`config.mk`:
```
export PLATFORM = asap7
export DESIGN_NAME = lift_call_panel
export DESIGN_NICKNAME = d
export VERILOG_FILES = /design/src/rtl/lift_call_panel.sv
export SDC_FILE = /design/constraint.sdc
export NUM_CORES = 1
export LEC_CHECK = 0
export BUFFER_PORTS_ARGS = -buffer_cell BUFx2_ASAP7_75t_R
export CAP_MARGIN = 20
export CORE_MARGIN = 0.75
export CORE_UTILIZATION = 45
export CORNER = BC
export DETAILED_ROUTE_END_ITERATION = 10
export GPL_TIMING_DRIVEN = 0
export PLACE_DENSITY = 0.69
export SETUP_SLACK_MARGIN = 5.0
export SLEW_MARGIN = 30
export SYNTH_ARGS = -nofsm -noshare
export SYNTH_HDL_FRONTEND = slang
export SYNTH_SLANG_ARGS = --single-unit
```
`constraint.sdc`:
```
# times in ps, capacitances in fF
create_clock -name clk -period 400 [get_ports clk]
set_input_delay 20 -clock clk [delete_from_list [all_inputs] [get_ports clk]]
set_output_delay 20 -clock clk [all_outputs]
set_load 2 [all_outputs]
```
`src/rtl/lift_call_panel.sv`:
```
// Call front end for the 3-floor lift: synchronise, debounce, latch and clear the seven request lines.
// Build option: define DEBOUNCE_EN to include the per-button debounce FSM; otherwise the synchroniser drives the latch directly.
module lift_call_panel #(
  parameter int DB_CYCLES = 4,
  parameter int CW        = 4
) (
  input  logic       clk,
  input  logic       rst,
  input  logic       btn_flr1,
  input  logic       btn_flr2,
  input  logic       btn_flr3,
  input  logic       btn_up1,
  input  logic       btn_up2,
  input  logic       btn_dw2,
  input  logic       btn_dw3,
  input  logic [2:0] lift_state,
  output logic       flr1,
  output logic       flr2,
  output logic       flr3,
  output logic       up1,
  output logic       up2,
  output logic       dw2,
  output logic       dw3,
  output logic [2:0] req_cnt
);

  localparam int NB = 7;

  localparam logic [2:0] OPEN1 = 3'b000;
  localparam logic [2:0] OPEN2 = 3'b011;
  localparam logic [2:0] OPEN3 = 3'b101;

  // Request bit order: {dw3, dw2, up2, up1, flr3, flr2, flr1}
  localparam logic [NB-1:0] FLOOR1_MASK = 7'b0001001;
  localparam logic [NB-1:0] FLOOR2_MASK = 7'b0110010;
  localparam logic [NB-1:0] FLOOR3_MASK = 7'b1000100;

  if (DB_CYCLES < 1 || DB_CYCLES > 15 || DB_CYCLES >= (1 << CW)) begin : g_bad_db
    $error("lift_call_panel: DB_CYCLES must be 1..15 and below 2**CW");
  end

  logic [NB-1:0] raw;
  logic [NB-1:0] sync1;
  logic [NB-1:0] sync2;
  logic [NB-1:0] level;
  logic [NB-1:0] level_q;
  logic [NB-1:0] armed;
  logic [NB-1:0] rise;
  logic [NB-1:0] clr;
  logic [NB-1:0] req;
  logic [NB-1:0] req_next;
  logic [2:0]    cnt_next;
  logic [1:0]    warm;

  assign raw = {btn_dw3, btn_dw2, btn_up2, btn_up1, btn_flr3, btn_flr2, btn_flr1};

  always_ff @(posedge clk or posedge rst) begin
    if (rst) begin
      sync1 <= '0;
      sync2 <= '0;
    end else begin
      sync1 <= raw;
      sync2 <= sync1;
    end
  end

`ifdef DEBOUNCE_EN
  typedef enum logic [1:0] {D_LOW, D_RISE, D_HIGH, D_FALL} db_state_t;

  localparam logic [CW-1:0] CNT_ONE  = CW'(1);
  localparam logic [CW-1:0] CNT_LAST = CW'(DB_CYCLES - 1);

  for (genvar i = 0; i < NB; i++) begin : g_db
    db_state_t     state;
    logic [CW-1:0] cnt;
    logic          lvl;

    // The level only flips after DB_CYCLES consecutive samples disagree with it
    always_ff @(posedge clk or posedge rst) begin
      if (rst) begin
        state <= D_LOW;
        cnt   <= '0;
        lvl   <= 1'b0;
      end else begin
        case (state)
          D_LOW: begin
            if (sync2[i]) begin
              if (DB_CYCLES == 1) begin
                state <= D_HIGH;
                lvl   <= 1'b1;
                cnt   <= '0;
              end else begin
                state <= D_RISE;
                cnt   <= CNT_ONE;
              end
            end
          end
          D_RISE: begin
            if (!sync2[i]) begin
              state <= D_LOW;
              cnt   <= '0;
            end else if (cnt == CNT_LAST) begin
              state <= D_HIGH;
              lvl   <= 1'b1;
              cnt   <= '0;
            end else begin
              cnt <= cnt + CNT_ONE;
            end
          end
          D_HIGH: begin
            if (!sync2[i]) begin
              if (DB_CYCLES == 1) begin
                state <= D_LOW;
                lvl   <= 1'b0;
                cnt   <= '0;
              end else begin
                state <= D_FALL;
                cnt   <= CNT_ONE;
              end
            end
          end
          D_FALL: begin
            if (sync2[i]) begin
              state <= D_HIGH;
              cnt   <= '0;
            end else if (cnt == CNT_LAST) begin
              state <= D_LOW;
              lvl   <= 1'b0;
              cnt   <= '0;
            end else begin
              cnt <= cnt + CNT_ONE;
            end
          end
          default: begin
            state <= D_LOW;
            cnt   <= '0;
            lvl   <= 1'b0;
          end
        endcase
      end
    end

    assign level[i] = lvl;
  end
`else
  assign level = sync2;
`endif

  // A button only becomes latchable once it has been seen released after reset,
  // so buttons held through a reset do not re-raise requests. warm waits until
  // the synchroniser holds genuine post-reset samples.
  always_ff @(posedge clk or posedge rst) begin
    if (rst) begin
      level_q <= '0;
      armed   <= '0;
      warm    <= '0;
    end else begin
      level_q <= level;
      if (warm != 2'd2) begin
        warm <= warm + 2'd1;
      end else begin
        armed <= armed | ~sync2;
      end
    end
  end

  assign rise = level & ~level_q & armed;

  always_comb begin
    clr = '0;
    case (lift_state)
      OPEN1:   clr = FLOOR1_MASK;
      OPEN2:   clr = FLOOR2_MASK;
      OPEN3:   clr = FLOOR3_MASK;
      default: clr = '0;
    endcase
  end

  // Clear dominates set so presses at an open floor are absorbed
  assign req_next = (req | rise) & ~clr;

  always_comb begin
    cnt_next = '0;
    for (int i = 0; i < NB; i++) begin
      cnt_next = cnt_next + {2'b00, req_next[i]};
    end
  end

  always_ff @(posedge clk or posedge rst) begin
    if (rst) begin
      req     <= '0;
      req_cnt <= '0;
    end else begin
      req     <= req_next;
      req_cnt <= cnt_next;
    end
  end

  assign flr1 = req[0];
  assign flr2 = req[1];
  assign flr3 = req[2];
  assign up1  = req[3];
  assign up2  = req[4];
  assign dw2  = req[5];
  assign dw3  = req[6];

endmodule

```
==> results of run 1 <==
[metal layers]
metal | track usage (%) | wire, um | vias to the layer above
M7 | 0 | 0 | -
M6 | 0 | 0 | 0
M5 | 2.87 | 12 | 0
M4 | 3.15 | 25 | 17
M3 | 11.1 | 133 | 49
M2 | 10.6 | 88 | 652
M1 | - | - | 473
[logic make-up (layout without fill, tap and decap cells)]
logic type / after synthesis / in the layout / share of synthesized area, %
adders and majority gates: 4 / 4 / 3.85
AOI/OAI and AO/OA: 14 / 14 / 7.21
other: 1 / 40 / 0.206
xor gates and xnor gates: 1 / 1 / 0.755
buffers and inverters: 51 / 103 / 10.6
and+or+nand+nor: 12 / 12 / 5.91
DFF: 40 / 40 / 71.4
[worst max-delay path by stage]
stage,startpoint,end,slack [ps],cells past startpoint
3_3_place_gp,level[1],req_cnt[1],148,10
2_1_floorplan,level[1],req_cnt[1],157,10
3_5_place_dp,level[1],req_cnt[1],146,10
6_report,level[1],req_cnt[1],144,10
4_1_cts,level[1],req_cnt[1],141,10
5_1_grt,level[1],req_cnt[1],128,10
[power breakdown]
part,internal (uW),switching (uW)
combinational,29.3,37.3
sequential,142,6.41
clock,37.0,44.8
[flip-flops by register name, indices dropped and copies added (netlist names)]
register  flops
level_q       7
warm          2
req_cnt       3
level         7
req           7
armed         7
sync1         7
[critical path, delay by kind of cell (launching register included)]
kind                     cells  cell delay, ps
buffers and inverters        4              48
adder cells (fa/ha/maj)      4             107
AND/OR/NAND/NOR              1              25
AO/OA/AOI/OAI                1              16
flip-flops                   1              49
[layout make-up]
| cell class | count | area, um2 |
|---|---|---|
| fillers | 249 | 17.7 |
| flip-flops and latches | 40 | 15.2 |
| multi-input cells | 31 | 3.76 |
| repair buffers | 45 | 3.48 |
| inverters | 51 | 2.26 |
| tie cells | 40 | 1.75 |
| well taps | 50 | 1.46 |
| clock buffers | 7 | 0.671 |
[layout by cell type, fill, tap and decap left out]
cell         Yosys  routed
INVx1           49      49
BUFx2            0      49
DFFASRHQNx1     40      40
TIEHIx1          1      40
AO21x2           7       7
OR3x1            7       7
AOI21x1          7       7
FAx1             4       4
INVx2            2       2
AND3x2           2       2
XOR2x2           1       1
AND2x4           1       1
AND2x2           1       1
AND3x4           1       1
BUFx12           0       1
BUFx6f           0       1
BUFx10           0       1
[metrics by stage]
| stage | setup slack (ps) | area, um2 | cells |
|---|---|---|---|
| after floorplan | 157 | 22.9 | 162 |
| after global placement | 148 | 25.9 | 233 |
| after detailed placement | 146 | 26.3 | 235 |
| after CTS | 141 | 28.0 | 257 |
| after global routing | 128 | 28.5 | 264 |
| final | 144 | 28.5 | 264 |
[repair_timing]
item                      in CTS  in global routing
hold endpoints to repair      19                  7
setup buffers                  0                  0
hold buffers                  15                  7
==> metrics, run 1 <==
count leader, synth INVx1; H-tree levels 2; crit-path max cell delay 49 ps; fin. max-slew vios 0; FF-to-FF End req_cnt[1]; Synth Flop Type DFFASRHQNx1; # rows 25; Slowest-stage cell, CP DFFASRHQNx1; die height 8.37 um; Startpoint Class flip-flop; Yosys cell types 13; CP Cell Sequence OR3x1 > AOI21x1 > FAx1 > INVx1 > FAx1 > INVx1 > FAx1 > INVx1 > FAx1 > INVx1; reg2reg path depth 10; min cycle time layout 256 ps; placer congestion estimate 0.486; worst skew pair latency 38 ps; kind of end point of the critical path flip-flop; Peak VDD IR 1.92 mV; post-CTS sizing 0; post-DP HPWL 204 um; share of cells above drive strength 1 31.3%; Layout Utilization 61.7%; asr flop ratio synth 100%; Final Hold Fails 0; Antenna Nets Post-Route 0; Cells after Synth 123; n_diodes 0; GRT Overall Usage 5.59%; maxcap violations 0; PwrDens 10400 nW/um2; Final Skew 2.99 ps; Via-to-Cell Ratio 4.51; Final nets 230; iteration count of the initial detailed-routing pass 2; Lkg Pwr 0.0121 uW; Yosys top cell by area DFFASRHQNx1; Wirelength per Cell 0.981 um; clock buffer depth 2; Worst R2R Setup Slack 144 ps; P&R area growth vs syn 34.5%; CTS buffer count 5; RSZ-0062 raised after global routing no; top-area cell type share of the netlist area 71.4%; largest net degree at the start of global routing 16; top post-synthesis cells by area DFFASRHQNx1 71%, INVx1 10%, AOI21x1 3.8%, FAx1 3.8%, AO21x2 3.4%; number of remaining DRC errors 0; crit path DAT 282 ps; final setup fails 0; Worst-path clk slew 23 ps; worst hold path class input port to asynchronous set/reset pin; outcome finished, final reports clean; Ports 22; CTS tree built; synthesis-stage register bit count 40; r2r startpoint level[1]; total power 296 uW; Congestion Overflow GR 0; required time worst endpoint 426 ps; Root Driver BUFx2; hold_ws 7.19 ps; vias in the first global route 1151; FMAX 3910 MHz; Core Box Area 46.3 um2; period utilization 64.0%; type of the worst setup path flip-flop to flip-flop; critical path fanouts, max 3; Initial Util 45.9%; setup TNS 0 ps; CTS Sinks 40; Synth top cells by count 49 x INVx1, 40 x DFFASRHQNx1, 7 x AO21x2, 7 x AOI21x1, 7 x OR3x1; cell area after synthesis 21.2 um2; number of port buffers 21; DR vias 1191; synth warn 1; Slew headroom 74.4%; Worst-Margin Slew 81.9 ps; initial DRC count 15; die area 70.0 um2; die span in x 8.37 um; synthesized area per cell 0.173 um2; Total Routed Length 259 um; first-pass GRT wire length 476 um; sequential area share after synthesis 71.4%
(Power assumes the default switching activity.)
==> run 2, diff against run 1 <==
- clock period: 400 -> 250 ps (I/O delays scaled with it)
==> run 2 against run 1 <==
The run now ends with setup timing unresolved; clock-buffer cell count did not move; utilization rose by 0.91 points; sequential share of layout area fell by 0.78 points; clock skew barely moved; via count rose by 3.0%; non-clock buffer count rose by 5; power rose by 61%; register-to-register slack got worse by 150 ps; cell area rose by 1.5%; global-route usage rose by 0.13 points; clock power rose by 60%; fmax rose by 1.3%.
==> metrics, run 2 (synthesis results as in run 1) <==
most frequent cells in the layout 50 x BUFx2, 49 x INVx1, 40 x DFFASRHQNx1, 40 x TIEHIx1; Antenna Nets Post-Route 0 (unchanged); clock power share 27.4% (-0.2 points); Peak VDD IR 3.28 mV (+70%); most common cell after layout, fill and taps aside BUFx2; first-pass GRT wire length 489 um (+2.7%); post-route cell area 29.0 um2 (+1.5%); die area 70.0 um2 (unchanged); DR vias 1227 (+3.0%); Multi-input gate area 3.76 um2 (unchanged); Core Box Area 46.3 um2 (unchanged); number of remaining DRC errors 0 (unchanged); Startpoint Class flip-flop; Int Power 336 uW (+61%); Wirelength per Cell 0.993 um (+1.2%); Total Routed Length 267 um (+3.1%); switching portion of total power 29.9% (about the same); worst skew pair latency 38 ps (about the same); FF-to-FF End req_cnt[1]; Via-to-Cell Ratio 4.56 (+1.1%); CP startpoint armed[0]; die span in x 8.37 um (unchanged); Fillers 255 (+2.4%); hold_ws 3.08 ps (-4.11 ps); largest net degree at the start of global routing 16 (unchanged); CTS buffer count 5 (unchanged); worst hold start lift_state[0]; P&R area growth vs syn 36.5%; Slowest-stage cell, CP DFFASRHQNx1; share of cells above drive strength 1 32.9% (+1.6 points); die height 8.37 um (unchanged); PwrDens 16500 nW/um2 (+59%); Ports 22 (unchanged); outcome finished, violations left; placer congestion estimate 0.486 (unchanged); Worst-Margin Slew 81.4 ps (-0.445 ps); min cycle time layout 253 ps (-3.36 ps); FMAX 3960 MHz (+1.3%); Initial Util 45.9% (unchanged); Slew headroom 74.5% (+0.14 points); number of port buffers 21 (unchanged); failing checks setup timing; CTS Sinks 40 (unchanged); WHS Path Cells 3; type of the worst setup path flip-flop to flip-flop; crit-path max cell delay 46 ps (-3 ps); post-DP HPWL 204 um (unchanged); CP Cell Sequence OR3x1 > AOI21x1 > FAx1 > INVx1 > FAx1 > INVx1 > FAx1 > INVx1 > FAx1 > INVx1; Comb power frac 23.1% (+0.6 points); CTS tree built; crit path DAT 278 ps (-3 ps); initial DRC count 9 (-6); dpl cell area 26.3 um2 (unchanged); Buf+Inv Stages, Crit Path 4 (unchanged); kind of end point of the critical path flip-flop; reg2reg path depth 10 (unchanged); Lkg Pwr 0.0124 uW (+2.7%); period utilization 101% (+37 points); # rows 25 (unchanged); Layout Utilization 62.6% (+0.91 points); Final Hold Fails 0 (unchanged); Top Family by Delay on Critical Path adder cells; Final Skew 2.98 ps (-0.00409 ps); sequential power share 49.4% (-0.5 points); GRT Overall Usage 5.72% (+0.13 points); maxcap violations 0 (unchanged); slack of the critical path -2.65 ps (-147 ps); setup TNS -2.65 ps (-2.65 ps); fin. max-slew vios 0 (unchanged); clock buffer depth 2 (unchanged); Root Driver BUFx2; critical path fanouts, max 2 (-1); RSZ-0062 raised after global routing yes; Congestion Overflow GR 0 (unchanged); Sequential Area 15.2 um2 (unchanged); Worst R2R Setup Slack -3 ps (-147 ps); Hold Path End req[5]; Worst-path clk slew 23 ps (about the same); NetSw 143 uW (+62%); H-tree levels 2 (unchanged); Final nets 235 (+2.2%); n_diodes 0 (unchanged); final setup fails 1 (+1); r2r startpoint armed[0]; required time worst endpoint 276 ps (-150 ps); vias in the first global route 1174 (+2.0%); worst hold path class input port to flip-flop; iteration count of the initial detailed-routing pass 2 (unchanged)
==> run 2: cell count changes in the layout (fill, tap and decap cells not counted) <==
cell	delta
BUFx2	+1
BUFx3	+4
==> run 2: metrics by stage <==
step                      power, uW  setup WS, ps  std cells
final                           479         -2.65        269
after global routing            496         -17.3        269
after CTS                       478         -5.62        266
after detailed placement        344         -3.62        235
after global placement          341         -2.47        233
after floorplan                 316          6.72        162
==> run 2: power by group through the flow <==
stage,Clock [uW],Combinational (uW),Sequential (uW)
finish,131,111,237
global route,140,118,238
CTS,132,109,237
detailed placement,0,100,243
global placement,0,97.1,244
floorplan,0,73.0,243
==> run 2: how the worst max path moves through the flow <==
stage / endpoint / slack (ps) / depth (start not counted)
after global routing: req_cnt[1] / -17 / 10
after global placement: req_cnt[1] / -2 / 10
final: req_cnt[1] / -3 / 10
after floorplan: req_cnt[1] / 7 / 10
after detailed placement: req_cnt[1] / -4 / 10
after CTS: req_cnt[1] / -6 / 10
==> run 2: routing by layer <==
layer | vias to the layer above | global-route usage, % | wire length (um)
M7 | - | 0 | 0
M6 | 0 | 0 | 0
M5 | 0 | 3.12 | 13
M4 | 16 | 3.15 | 25
M3 | 53 | 11.2 | 139
M2 | 675 | 10.9 | 88
M1 | 483 | - | -
==> run 2: layout make-up <==
type	count	area share, %
Clock buffer	7	2.32
Inverter	51	7.80
Multi-Input combinational cell	31	13.0
Sequential cell	40	52.3
Tap cell	50	5.03
Tie cell	40	6.04
Timing Repair Buffer	50	13.5
==> run 2: timing repair <==
action | in CTS | in global routing
endpoints found under the setup margin | 1 | 2
pin swaps | 1 | 0
gates resized for setup | 0 | 0
hold buffers | 22 | 1
setup buffers | 2 | 2
endpoints found under the hold margin | 19 | 5
==> run 2: worst register-to-register path: stages, from the launching register on <==
cell         delay (ps)
DFFASRHQNx1          46
OR3x1                24
AOI21x1              16
FAx1                 33
INVx1                13
FAx1                 30
INVx1                13
FAx1                 14
INVx1                14
FAx1                 30
INVx1                 9
==> run 3, diff against run 2 <==
- SLEW_MARGIN: 30 -> 10
- clock period: 250 -> 245 ps (I/O delays scaled with it)
==> run 3 against run 2 <==
The flow still finishes with violations (setup timing); critical path type unchanged; cell count stayed put; clock-buffer cell count stayed put; highest routed layer unchanged; clock skew is 0.26 ps higher; critical endpoint unchanged; cell area stayed put; fmax hardly changed.
==> metrics, run 3 (synthesis results as in run 1) <==
outcome finished, violations left; failing checks setup timing; total power 488 uW (+2.0%); critical path fanouts, max 2 (unchanged); iteration count of the initial detailed-routing pass 3 (+1); Final Skew 3.24 ps (+0.257 ps); worst skew pair latency 38 ps (about the same); Root Driver BUFx2; largest net degree at the start of global routing 16 (unchanged); CTS tree built; number of port buffers 21 (unchanged); most common cell after layout, fill and taps aside BUFx2; Via-to-Cell Ratio 4.56 (unchanged); Cells after DPL 235 (unchanged); FMAX 3960 MHz (about the same); Antenna Nets Post-Route 0 (unchanged); vias in the first global route 1193 (+1.6%); Final Hold Fails 0 (unchanged); Total Routed Length 265 um (-0.75%); type of the worst setup path flip-flop to flip-flop; fin. max-slew vios 0 (unchanged); Startpoint Class flip-flop; number of remaining DRC errors 0 (unchanged); WHS Path Cells 3 (unchanged); reg2reg path depth 10 (unchanged); Worst-Margin Slew 80.9 ps (-0.506 ps); slack of the critical path -7.69 ps (-5.04 ps); min cycle time layout 253 ps (+0.0442 ps); kind of end point of the critical path flip-flop; PwrDens 16900 nW/um2 (+2.0%); clock buffer depth 2 (unchanged); initial DRC count 17 (+8); Worst-path clk slew 23 ps (about the same); Slew headroom 74.7% (+0.16 points); die area 70.0 um2 (unchanged); CP Cell Sequence OR3x1 > AOI21x1 > FAx1 > INVx1 > FAx1 > INVx1 > FAx1 > INVx1 > FAx1 > INVx1; final cell count without fillers 269 (unchanged); # rows 25 (unchanged); P&R area growth vs syn 36.5% (unchanged); RSZ-0062 raised after global routing yes; Fillers 254 (-0.39%); Top Family by Delay on Critical Path adder cells; most frequent cells in the layout 50 x BUFx2, 49 x INVx1, 40 x DFFASRHQNx1, 40 x TIEHIx1; setup TNS -7.69 ps (-5.04 ps); first-pass GRT wire length 485 um (-0.82%); Worst R2R Setup Slack -8 ps (-5 ps); period utilization 103% (+2.1 points); Slowest-stage cell, CP DFFASRHQNx1; worst hold start lift_state[0]; Initial Util 45.9% (unchanged); post-DP HPWL 205 um (+0.20%); GRT Overall Usage 5.67% (-0.054 points); worst hold path class input port to flip-flop; Final nets 235 (unchanged); Lkg Pwr 0.0124 uW (unchanged); hold_ws 2.82 ps (-0.268 ps); crit-path max cell delay 46 ps (about the same); Congestion Overflow GR 0 (unchanged); Hold Path End req[5]; CTS Sinks 40 (unchanged); Core Box Area 46.3 um2 (unchanged); n_diodes 0 (unchanged); post-CTS sizing 0 (unchanged); Peak VDD IR 3.21 mV (-1.9%); Wirelength per Cell 0.985 um (-0.75%); die span in x 8.37 um (unchanged); required time worst endpoint 271 ps (-5 ps); H-tree levels 2 (unchanged); maxcap violations 0 (unchanged); Buf+Inv Stages, Crit Path 4 (unchanged); final setup fails 1 (unchanged); r2r startpoint armed[0]; FF-to-FF End req_cnt[1]; Ports 22 (unchanged); placer congestion estimate 0.486 (unchanged); die height 8.37 um (unchanged); DR vias 1227 (unchanged); Setup Slack @ Placement -8.70 ps (-5.08 ps); crit path DAT 279 ps (about the same); share of cells above drive strength 1 32.9% (unchanged); CTS buffer count 5 (unchanged)
run 3: cell counts in the layout (fill, tap and decap cells not counted):
No cell type changed its count.
run 3: repair_timing:
action | in CTS | in global routing
endpoints found under the hold margin | 19 | 0
setup endpoints to repair | 2 | 2
pin swaps | 1 | 0
setup buffers | 2 | 2
hold buffers | 23 | 0
run 3: how the worst max path moves through the flow:
stage	start	to	slack (ps)	depth (start not counted)
floorplan	level[1]	req_cnt[1]	2	10
global placement	level[1]	req_cnt[1]	-7	10
detailed placement	level[1]	req_cnt[1]	-9	10
CTS	armed[0]	req_cnt[1]	-11	10
global route	armed[1]	req_cnt[1]	-23	10
finish	armed[0]	req_cnt[1]	-8	10
run 3: worst min-delay path: stages:
cell and delay [ps]:
BUFx2 12, AND3x4 20, AOI21x1 10
run 3: stage by stage:
step	utilization (%)	cell area [um2]
floorplan	-	22.9
detailed placement	56.8	26.3
global placement	56.0	25.9
global route	62.6	29.0
CTS	62.2	28.8
finish	62.6	29.0
run 3: per-layer routing:
| layer | routed length, um | track usage (%) |
|---|---|---|
| M6 | 0 | 0 |
| M5 | 12 | 2.93 |
| M7 | 0 | 0 |
| M3 | 138 | 11.5 |
| M2 | 91 | 10.5 |
| M4 | 23 | 3.03 |
run 3: where the power goes:
group / switching (uW) / total [uW] / internal, uW
sequential: 10.3 / 242 / 231
clock: 73.4 / 134 / 60.4
combinational: 62.1 / 113 / 50.9
run 3: cell type report:
class	count	area, um2	share of cell area [%]
flip-flops and latches	40	15.2	52.3
repair buffers	50	3.91	13.5
tie cells	40	1.75	6.04
well taps	50	1.46	5.03
multi-input cells	31	3.76	13.0
inverters	51	2.26	7.80
clock buffers	7	0.671	2.32
